## src/rtl/video_timing_gen.sv

```systemverilog
// Parametrised video timing and test-pattern generator for an HDMI transmitter.
// Produces DE/HS/VS, RGB pattern, frame-start marker and pixel coordinates.
module video_timing_gen #(
  parameter int H_ACTIVE   = 640,
  parameter int H_FP       = 16,
  parameter int H_SYNC     = 96,
  parameter int H_BP       = 48,
  parameter int V_ACTIVE   = 480,
  parameter int V_FP       = 10,
  parameter int V_SYNC     = 2,
  parameter int V_BP       = 33,
  parameter int HS_POL     = 0,
  parameter int VS_POL     = 0,
  parameter int COLOR_W    = 8,
  parameter int CHECK_LOG2 = 5,
  parameter int CNT_W      = 12
) (
  input  logic                 clock_pixel,
  input  logic                 reset,
  input  logic                 enable,
  input  logic [3:0]           mode,
  input  logic [3*COLOR_W-1:0] solid_rgb,
  output logic                 data_enable,
  output logic                 horz_sync,
  output logic                 vert_sync,
  output logic [COLOR_W-1:0]   red,
  output logic [COLOR_W-1:0]   green,
  output logic [COLOR_W-1:0]   blue,
  output logic                 frame_start,
  output logic [CNT_W-1:0]     x,
  output logic [CNT_W-1:0]     y
);

  localparam int H_TOTAL = H_ACTIVE + H_FP + H_SYNC + H_BP;
  localparam int V_TOTAL = V_ACTIVE + V_FP + V_SYNC + V_BP;
  localparam int BAR_W   = H_ACTIVE / 8;

  localparam logic [CNT_W-1:0] H_ACT_C = CNT_W'(H_ACTIVE);
  localparam logic [CNT_W-1:0] V_ACT_C = CNT_W'(V_ACTIVE);
  localparam logic [CNT_W-1:0] HS_BEG  = CNT_W'(H_ACTIVE + H_FP);
  localparam logic [CNT_W-1:0] HS_END  = CNT_W'(H_ACTIVE + H_FP + H_SYNC);
  localparam logic [CNT_W-1:0] VS_BEG  = CNT_W'(V_ACTIVE + V_FP);
  localparam logic [CNT_W-1:0] VS_END  = CNT_W'(V_ACTIVE + V_FP + V_SYNC);
  localparam logic [CNT_W-1:0] H_LAST  = CNT_W'(H_TOTAL - 1);
  localparam logic [CNT_W-1:0] V_LAST  = CNT_W'(V_TOTAL - 1);
  localparam logic [CNT_W-1:0] B_LAST  = CNT_W'(BAR_W - 1);

  localparam logic HS_ON = 1'(HS_POL);
  localparam logic VS_ON = 1'(VS_POL);

  localparam logic [COLOR_W-1:0] C_ONE = {COLOR_W{1'b1}};

  logic                 run_q;
  logic [CNT_W-1:0]     h_cnt;
  logic [CNT_W-1:0]     v_cnt;
  logic [CNT_W-1:0]     bar_cnt;
  logic [2:0]           bar_idx;
  logic [3:0]           mode_q;

  logic                 at_origin;
  logic                 h_wrap;
  logic                 v_wrap;
  logic                 advance;
  logic                 active;
  logic                 hs_act;
  logic                 vs_act;
  logic                 chk;
  logic [3:0]           mode_eff;
  logic [3*COLOR_W-1:0] pix_rgb;

  assign at_origin = (h_cnt == '0) && (v_cnt == '0);
  assign h_wrap    = (h_cnt == H_LAST);
  assign v_wrap    = (v_cnt == V_LAST);
  assign advance   = enable && run_q;

  // The first pixel of a frame already uses the mode being latched now.
  assign mode_eff = at_origin ? mode : mode_q;

  always_ff @(posedge clock_pixel or negedge reset) begin
    if (!reset) begin
      run_q   <= 1'b0;
      h_cnt   <= '0;
      v_cnt   <= '0;
      bar_cnt <= '0;
      bar_idx <= '0;
      mode_q  <= '0;
    end else if (!enable) begin
      run_q   <= 1'b0;
      h_cnt   <= '0;
      v_cnt   <= '0;
      bar_cnt <= '0;
      bar_idx <= '0;
    end else begin
      run_q <= 1'b1;
      if (at_origin) begin
        mode_q <= mode;
      end
      if (run_q) begin
        if (h_wrap) begin
          h_cnt   <= '0;
          bar_cnt <= '0;
          bar_idx <= '0;
          v_cnt   <= v_wrap ? '0 : v_cnt + 1'b1;
        end else begin
          h_cnt <= h_cnt + 1'b1;
          if (bar_cnt == B_LAST) begin
            bar_cnt <= '0;
            if (bar_idx != 3'd7) begin
              bar_idx <= bar_idx + 3'd1;
            end
          end else begin
            bar_cnt <= bar_cnt + 1'b1;
          end
        end
      end
    end
  end

  assign active = (h_cnt < H_ACT_C) && (v_cnt < V_ACT_C);
  assign hs_act = (h_cnt >= HS_BEG) && (h_cnt < HS_END);
  assign vs_act = (v_cnt >= VS_BEG) && (v_cnt < VS_END);
  assign chk    = h_cnt[CHECK_LOG2] ^ v_cnt[CHECK_LOG2];

  // Bar colour bits: R off for idx 2,3,6,7; G off for 4..7; B off on odd idx.
  always_comb begin
    pix_rgb = '0;
    unique case (1'b1)
      (mode_eff == 4'd0): begin
        pix_rgb = {{COLOR_W{~bar_idx[1]}},
                   {COLOR_W{~bar_idx[2]}},
                   {COLOR_W{~bar_idx[0]}}};
      end
      (mode_eff == 4'd1): begin
        pix_rgb = chk ? '0 : {C_ONE, C_ONE, C_ONE};
      end
      (mode_eff == 4'd2): begin
        pix_rgb = {3{h_cnt[COLOR_W-1:0]}};
      end
      (mode_eff == 4'd3): begin
        pix_rgb = solid_rgb;
      end
      default: begin
        pix_rgb = '0;
      end
    endcase
  end

  always_ff @(posedge clock_pixel or negedge reset) begin
    if (!reset) begin
      data_enable        <= 1'b0;
      horz_sync          <= ~HS_ON;
      vert_sync          <= ~VS_ON;
      {red, green, blue} <= '0;
      frame_start        <= 1'b0;
      x                  <= '0;
      y                  <= '0;
    end else if (!advance) begin
      data_enable        <= 1'b0;
      horz_sync          <= ~HS_ON;
      vert_sync          <= ~VS_ON;
      {red, green, blue} <= '0;
      frame_start        <= 1'b0;
      x                  <= '0;
      y                  <= '0;
    end else begin
      data_enable        <= active;
      horz_sync          <= hs_act ? HS_ON : ~HS_ON;
      vert_sync          <= vs_act ? VS_ON : ~VS_ON;
      {red, green, blue} <= active ? pix_rgb : '0;
      frame_start        <= at_origin;
      x                  <= h_cnt;
      y                  <= v_cnt;
    end
  end

endmodule

```

## config.mk

```make
export PLATFORM = asap7
export DESIGN_NAME = video_timing_gen
export DESIGN_NICKNAME = d
export VERILOG_FILES = /design/src/rtl/video_timing_gen.sv
export SDC_FILE = /design/constraint.sdc
export NUM_CORES = 1
export LEC_CHECK = 0
export BUFFER_PORTS_ARGS = -buffer_cell BUFx2_ASAP7_75t_R
export CELL_PAD_IN_SITES_DETAIL_PLACEMENT = 1
export CELL_PAD_IN_SITES_GLOBAL_PLACEMENT = 1
export CORE_MARGIN = 1
export CORE_UTILIZATION = 30
export CORNER = TC
export CTS_CLUSTER_SIZE = 28
export DETAILED_ROUTE_END_ITERATION = 7
export PLACE_DENSITY_LB_ADDON = 0.1
export SYNTH_ARGS = -nofsm -noshare
export SYNTH_HDL_FRONTEND = slang
export SYNTH_SLANG_ARGS = --single-unit
```

## constraint.sdc

```tcl
# times in ps, capacitances in fF
create_clock -name clock_pixel -period 305 [get_ports clock_pixel]
set_input_delay 15.25 -clock clock_pixel [delete_from_list [all_inputs] [get_ports clock_pixel]]
set_output_delay 15.25 -clock clock_pixel [all_outputs]
set_load 10 [all_outputs]
```

Word level (Yosys, flattened, before mapping)
Index checks and enable logic that the tools add are counted.
- register bits: 96
- latch bits: 0
- RAM bits: 0
- memory bits (read-only): 0
- input bits: 31
- output and inout port bits: 52
- word-level logic and storage cells: 82
- memories kept: 0
- add/subtract/negate cells: 4
- multiply operators: 0
- divide/modulo/power cells: 0
- magnitude comparators: 6
- equality and inequality tests: 11
- shift-type cells: 0
- muxes and demuxes: 32
- bitwise logic cells: 4
- reduce and logical (&&, ||, !) cells: 10
- operators by type and width (operator ; count):
    12-bit 2-to-1 mux ; 13
    24-bit case mux with 4 select lines ; 1
    24-bit 2-to-1 mux ; 2
    12-bit by 1-bit adder with 12-bit output (second input constant) ; 3
    12-bit by 10-bit == test with 1-bit output (second input constant) ; 2
    12-bit logical NOT ; 2
    12-bit by 10-bit < comparator with 1-bit output (second input constant) ; 2
    12-bit by 9-bit < comparator with 1-bit output (second input constant) ; 2
    8-bit 2-to-1 mux ; 3
    3-bit 2-to-1 mux ; 5
    12-bit by 7-bit == test with 1-bit output (second input constant) ; 1
    12-bit by 10-bit >= comparator with 1-bit output (second input constant) ; 1
    12-bit by 9-bit >= comparator with 1-bit output (second input constant) ; 1
    4-bit by 2-bit == test with 1-bit output (second input constant) ; 2
    1-bit 2-to-1 mux ; 7
    3-bit by 1-bit != test with 1-bit output (second input constant) ; 2
    1-bit logical AND ; 5
    4-bit by 1-bit == test with 1-bit output (second input constant) ; 1
    4-bit logical NOT ; 1
    4-bit 2-to-1 mux ; 1
    2-bit by 1-bit != test with 1-bit output (second input constant) ; 2
    3-bit by 1-bit adder with 3-bit output (second input constant) ; 1
    3-bit != test (second input constant) ; 1
    1-bit inverter ; 3
    3 further kinds ; 3

Longest topological paths before layout
Gate-level depths: netlist of run 1.
- depth in word-level cells: 7
- mapped depth: 9
- depth with buffers taken out: 6

Least setup slack after synthesis of run 1
No wires, ideal clock.
- path type: register to register
- start: register bar_cnt[0]
- end: register bar_cnt[11]
- setup time: 20.9 ps
- arrival time: 306.5 ps
- required time: 284.1 ps
- slack: -22.4 ps
- stages on the path, launching flop included: 7
- buffers on the path: 0
- period minus slack after synthesis: 327.4 ps
- cells stage by stage: DFFASRHQNx1 OR4x1 OR4x1 OR3x1 OR3x1 OAI21x1 AND3x2
- cells in the longest elaborated chain, start to end: 5
- elaborated cells between the ends (all ways): 6
- classes of those cells: add/sub: 1; eq/ne: 1; mux: 4
- ends and longest elaborated chain (what ; line ; RTL):
    from (decl) ; 56 ; logic [CNT_W-1:0] bar_cnt;
    from (signal assigned) ; 112 ; bar_cnt <= bar_cnt + 1'b1;
    12-bit by 1-bit adder with 12-bit output or 12-bit by 7-bit == test with 1-bit output (tied branches) ; 112, 106 ;
    12-bit 2-to-1 mux * ; 106 ; if (bar_cnt == B_LAST) begin
    12-bit 2-to-1 mux * ; 99 ; if (h_wrap) begin
    12-bit 2-to-1 mux * ; 98 ; if (run_q) begin
    12-bit 2-to-1 mux * ; 87 ; end else if (!enable) begin
Mark *: on every way between the ends. The rest lies on a longest branch, timed or not. The select of a mux whose other input is x is not followed.
A chain may end at the register's enable or synchronous reset.

Final worst setup path of run 1
- start: register h_cnt[1]
- end: register h_cnt[11]
- cells in the longest elaborated chain, start to end: 4
- elaborated cells between the ends (all ways): 5
- classes of those cells: add/sub: 1; eq/ne: 1; mux: 3
- ends and longest elaborated chain (what ; line ; RTL):
    from (decl) ; 54 ; logic [CNT_W-1:0] h_cnt;
    from (signal assigned) ; 105 ; h_cnt <= h_cnt + 1'b1;
    12-bit by 1-bit adder with 12-bit output or 12-bit by 10-bit == test with 1-bit output (tied branches) ; 105, 72 ;
    12-bit 2-to-1 mux * ; 99 ;
    12-bit 2-to-1 mux * ; 98 ;
    12-bit 2-to-1 mux * ; 87 ;
Marked as above.

==> results.toml, run 1 <==
[floorplan]
initial_utilization_pct = 30.3
die_w_um = 17.0
rows = 55
dieArea_sq_um = 287
pin_count = 83
core_area_sq_um = 221
die_h_um = 17.0

[detailed_routing]
routedLengthm2_um = 690
drc = 0
vias = 5221
drtPass1Iterations = 2
drtIter0Drc = 136
drtAntennaViolNets = 0
drt-wirelength-per-cell_um = 1.95
dr_wl_m3_um = 870
wl_um = 1710
dr_wl_m4_um = 93
top_layer_used = "M5"
vias_per_cell = 5.96

[worst_setup_path]
slowest_stage = "DFFASRHQNx1"
path_buf_inv = 1
cp_slowest_stage_delay_ps = 72
worstPathMaxFanout = 4
crit_top_cell = "OR3x1"
crit_type = "flip-flop to flip-flop"
r2r_cells = 7
cp.required_ps = 356
critPathArrivalTime_ps = 361
r2r_end = "h_cnt[11]"
cp-end-kind = "flip-flop"
ff2ff_setup_slack_ps = -5
crit_chain = "OR4x1, BUFx3, OR3x1, OR3x1, OR2x2, XOR2x2, AND2x2"
cp_top_family = "simple AND/OR/NAND/NOR gates"
crit_path_start_kind = "flip-flop"
r2r_start = "h_cnt[1]"

[run]
drv_cap = 0

[sta]
max_freq_mhz = 3230
min_period_ps = 310
report.final.slew_viol_count = 0
tightest_slew_ps = 173
worst_slack_ps = -4.69
setup_viol = 3
fin_setup_tns_ps = -5.51
fin_skew_ps = 5.30
rsz0062_at_grt = "true"
finalCritPeriodShare_pct = 102
slew_headroom_pct = 46.0
finalHoldViolCount = 0

[clock_tree]
cts_tree = "done"
clock-sinks = 96
clk_latency_ps = 67
clk_pin_slew_ps = 29
cts_root_buffer = "BUFx4"
cts_buffers = 9
cts_max_level = 3
cts.path.max_buffers = 2

[placed_design]
place_congestion = 0.529
dpl.hpwl_um = 1230
io_buffers = 82
post_dp_cell_area_sq_um = 84.1

[layout]
stdcell_area_sq_um = 92.0
layout.nets = 792
layout-drive-gt1-share_pct = 38.6
n_antenna_cell = 0
area_growth_pct = 37.2
fill_cells = 1452

[logic_synthesis]
synth_seq_cells = 96
avgSynthCellArea_sq_um = 0.146
synth_cell_types = 29
ys_seq_area_share_pct = 54.2
synth_cells = 461
ys.warnings.count = 1
syn_area_sq_um = 67.1

[global_routing]
grt_max_degree = 37
grt_pass1_vias = 5242
grt_usage_pct = 7.34
grt_pass1_wl_um = 2640
grt_remaining_overflow = 0

[power_and_ir_drop]
power.net_switching_uw = 296
seqPwrFrac_pct = 37.3
p_int_uw = 426
switching_share_pct = 41.0
cellLeakagePower_uw = 0.0723
comb_power_share_pct = 32.4
total_power_uw = 721
peakVddDrop_mv = 2.80
clkPwrFrac_pct = 30.3
power_density_mw_per_mm2 = 7840

[hold_path]
worstHoldPathCells = 4
hold_path_end = "red[5]"
min_from = "solid_rgb[21]"
hp-class = "primary input to flip-flop"

[run_status]
status = "finished with violations"
violations = "negative setup slack"
per-layer routing:
layer  up-vias  global-route usage (%)
M3         210                    15.7
M4          54                    1.50
M1        2009                       -
M7           -                       0
M5           0                    2.02
M2        2948                    16.5
M6           0                       0
worst reg2reg max path: cells and delay by family, from the launching register on:
kind / cells / stage delay, ps
and+or+nand+nor: 5 / 164
DFF: 1 / 72
xor gates and xnor gates: 1 / 32
buffers and inverters: 1 / 26
sequential cells by signal, indices dropped and copies added, names as in the netlist:
name         flops
x               12
red              8
vert_sync        1
y               12
horz_sync        1
v_cnt           12
green            8
data_enable      1
run_q            1
blue             8
frame_start      1
mode_q           4
h_cnt           12
bar_idx          3
bar_cnt         12
Yosys cell counts (all sizes together):
cell,n,area (sq um)
OR5,2,0.233
AO21,58,5.07
INV,80,3.50
NOR2,22,1.98
XNOR2,6,0.962
OA22,1,0.146
BUF,21,1.60
OA211,2,0.233
OAI21,7,0.816
XOR2,6,0.962
OR4,14,1.43
OA21,11,1.12
DFFASRHQN,96,36.4
AND3,40,3.63
AND4,13,1.33
AND5,3,0.525
TIEHI,1,0.0437
NAND2,21,1.84
OR3,18,1.57
AND2,23,2.01
NOR3,1,0.160
OR2,8,0.700
AO32,1,0.117
AOI21,6,0.700
worst max-delay path by stage:
stage,start,end,cells after the start
finish,h_cnt[1],h_cnt[11],7
global route,h_cnt[1],h_cnt[11],7
CTS,h_cnt[1],v_cnt[7],6
detailed placement,h_cnt[2],v_cnt[3],7
floorplan,bar_cnt[0],bar_cnt[11],6
global placement,h_cnt[2],v_cnt[3],7
cell usage in the layout (no fill, tap or decap), drive strengths merged, types with 7 or more instances in the layout:
cell       count
AO21          58
OR2            8
OR3           18
INV           85
TIEHI         96
OAI21          7
OA21          12
DFFASRHQN     96
AND4          13
OR4           14
AND2          23
AND3          40
NOR2          22
BUF          224
NAND2         21
area by class of cell:
class	instances	area [sq um]	share of cell area, %
clock buffers	10	1.09	1.19
clock inverters	6	0.846	0.919
inverters	80	3.51	3.82
multi-input cells	264	25.9	28.1
flip-flops and latches	96	36.4	39.6
well taps	110	3.21	3.49
tie cells	96	4.20	4.56
repair buffers	214	16.9	18.4
power groups by stage:
stage | registers (uW) | logic [uW] | clock network [uW]
finish | 269 | 234 | 218
global route | 271 | 244 | 234
CTS | 269 | 231 | 223
detailed placement | 278 | 213 | 0
global placement | 277 | 211 | 0
floorplan | 273 | 166 | 0
kinds of logic after synthesis:
family / count (synthesis) / share of synthesized area [%]
other: 1 / 0.0652
XOR/XNOR: 12 / 2.87
AND/OR/NAND/NOR: 165 / 23.0
flip-flops: 96 / 54.2
buffers and inverters: 101 / 7.61
AO/OA/AOI/OAI: 86 / 12.2
per-stage QoR:
step / setup WS [ps] / std cells / hold WS [ps] / util (%)
2_1_floorplan: -22.4 / 556 / -11.4 / -
3_3_place_gp: -2.59 / 783 / 36.1 / 38.0
3_5_place_dp: -4.02 / 783 / 36.0 / 38.0
4_1_cts: -1.99 / 863 / 0.0658 / 41.1
5_1_grt: -9.75 / 876 / 0.284 / 41.6
6_report: -4.69 / 876 / 3.71 / 41.6
what timing repair did:
| item | 4_1_cts | 5_1_grt |
|---|---|---|
| pin swaps | 7 | 27 |
| hold buffers | 60 | 3 |
| endpoints found under the setup margin | 28 | 32 |
| setup buffers | 3 | 10 |
| cloned | 1 | 0 |
| hold endpoints to repair | 67 | 3 |
| resized for setup | 3 | 1 |
Note: power is estimated with default switching activity, not from simulation.
==> run 2: changes to the inputs <==
--- a/config.mk
+++ b/config.mk
@@ -9,7 +9,7 @@
 export CELL_PAD_IN_SITES_DETAIL_PLACEMENT = 1
 export CELL_PAD_IN_SITES_GLOBAL_PLACEMENT = 1
 export CORE_MARGIN = 1
-export CORE_UTILIZATION = 30
+export CORE_UTILIZATION = 40
 export CORNER = TC
 export CTS_CLUSTER_SIZE = 28
 export DETAILED_ROUTE_END_ITERATION = 7
==> run 2 against run 1 <==
  * The run now ends clean
  * Critical path type unchanged
  * Routed wire length is 12% lower
  * Via count down 3.4%
  * Critical path depth fell by 1
  * Clock power decreased by 16%
  * Total power is 6.0% lower
  * Critical endpoint is now v_cnt[11]
  * Non-clock buffer count down 28
  * First-iteration DRC count shrank 33%
  * Hold slack worse by 0.93 ps
  * Die area decreased by 22%
  * Combinational power down 4%
  * Worst setup slack improved by 6.9 ps
==> results.toml, run 2 (same netlist as run 1, synthesis figures left out) <==
[sta]
report.final.slew_viol_count = 0
rsz0062_at_grt = "true"
min_period_ps = 303
finalHoldViolCount = 0
fin_skew_ps = 4.04
slew_headroom_pct = 33.7
finalCritPeriodShare_pct = 99.3
setup_viol = 0
fin_setup_tns_ps = 0
tightest_slew_ps = 212
max_freq_mhz = 3300

[layout]
final_common_cell = "BUFx2"
multi_input_area_sq_um = 25.9
area_growth_pct = 32.3
mostFrequentLayoutCells = "BUFx2 (126), DFFASRHQNx1 (96), TIEHIx1 (96)"
fill_cells = 1197
layout.nets = 764
register_area_sq_um = 36.4
n_antenna_cell = 0
layout-drive-gt1-share_pct = 35.9

[power_and_ir_drop]
switching_share_pct = 38.8
total_power_uw = 678
comb_power_share_pct = 33.1
p_int_uw = 415
clkPwrFrac_pct = 27.2
power_density_mw_per_mm2 = 7650
peakVddDrop_mv = 2.59
seqPwrFrac_pct = 39.7
power.net_switching_uw = 263
cellLeakagePower_uw = 0.0688

[hold_path]
hp-class = "primary input to flip-flop"
min_from = "mode[0]"
worstHoldPathCells = 5
hold_path_end = "mode_q[0]"

[clock_tree]
cts_max_level = 3
clk_latency_ps = 65
clock-sinks = 96
cts_tree = "done"
cts.path.max_buffers = 2
cts_buffers = 9
cts_root_buffer = "BUFx4"
clk_pin_slew_ps = 25

[placed_design]
dpl.hpwl_um = 1130
place_congestion = 0.562
io_buffers = 82

[detailed_routing]
vias_per_cell = 6.09
wl_um = 1510
drtIter0Drc = 91
drtPass1Iterations = 3
drtAntennaViolNets = 0
drc = 0
vias = 5046
drt-wirelength-per-cell_um = 1.82

[worst_setup_path]
cp-end-kind = "flip-flop"
r2r_cells = 6
r2r_end = "v_cnt[11]"
cp.required_ps = 353
r2r_start = "v_cnt[5]"
ff2ff_setup_slack_ps = 2
critPathArrivalTime_ps = 351
worstPathMaxFanout = 3
crit_path_start_kind = "flip-flop"
crit_type = "flip-flop to flip-flop"

[global_routing]
grt_pass1_wl_um = 2390
grt_usage_pct = 8.40
grt_remaining_overflow = 0
grt_max_degree = 47
grt_pass1_vias = 4954

[floorplan]
initial_utilization_pct = 41.0
pin_count = 83
die_h_um = 15.0
core_area_sq_um = 164
rows = 47
die_w_um = 15.0
dieArea_sq_um = 224

[run]
drv_cap = 0

[run_status]
status = "completed"
## run 2: cell types whose count changed in the layout (fill, tap and decap cells not counted), sizes merged
cell | before | now
BUF | 224 | 198
INV | 85 | 81
CKINVDC | 1 | 0
## run 2: per-layer routing
metal	vias to the layer above	routed length (um)	GRT usage [%]
M7	-	0	0
M6	0	0	0
M5	0	66	3.38
M4	60	99	1.67
M3	238	772	17.7
M2	2798	567	18.2
M1	1950	-	-
## run 2: area by class of cell
cell class	count	area share [%]
Sequential cell	96	41.0
Multi-Input combinational cell	264	29.1
Timing Repair Buffer	186	16.6
Tie cell	96	4.73
Inverter	80	3.94
Tap cell	94	3.09
Clock buffer	12	1.40
Clock inverter	1	0.0822
## run 2: worst max-delay path, stage by stage (launching register included)
cell and delay (ps):
DFFASRHQNx1 70, BUFx3 28, OR4x1 38, OR4x1 46, OR5x1 50, XOR2x2 36, AND2x2 19
## run 2: through the flow
step	cells	hold WS [ps]	util (%)	setup WS [ps]	area (sq um)
6_report	829	2.78	54.2	2.25	88.7
5_1_grt	829	-0.253	54.2	-4.57	88.7
4_1_cts	818	0.163	53.6	-0.147	87.8
3_5_place_dp	765	41.5	51.0	-5.90	83.5
3_3_place_gp	765	39.6	51.0	-1.19	83.5
2_1_floorplan	556	-11.4	-	-22.4	71.4
## run 2: what timing repair did
action | in CTS | in global routing
pin swaps | 5 | 13
cloned | 1 | 0
hold endpoints to repair | 81 | 6
hold buffers | 37 | 6
setup buffers | 2 | 5
resized for setup | 2 | 1
setup endpoints to repair | 26 | 28
## run 2: how the worst max path moves through the flow
| stage | endpoint | cells after the start | startpoint | slack, ps |
|---|---|---|---|---|
| 2_1_floorplan | bar_cnt[11] | 6 | bar_cnt[0] | -22 |
| 3_3_place_gp | v_cnt[11] | 6 | v_cnt[5] | -1 |
| 3_5_place_dp | v_cnt[11] | 6 | v_cnt[5] | -6 |
| 4_1_cts | v_cnt[11] | 6 | h_cnt[10] | -0.1 |
| 5_1_grt | v_cnt[11] | 6 | v_cnt[5] | -5 |
| 6_report | v_cnt[11] | 6 | v_cnt[5] | 2 |
## run 2: power by group through the flow
stage / logic (uW) / registers (uW) / clock network [uW]
floorplan: 166 / 273 / 0
global placement: 209 / 277 / 0
detailed placement: 212 / 277 / 0
CTS: 222 / 269 / 189
global route: 235 / 270 / 199
finish: 225 / 269 / 184
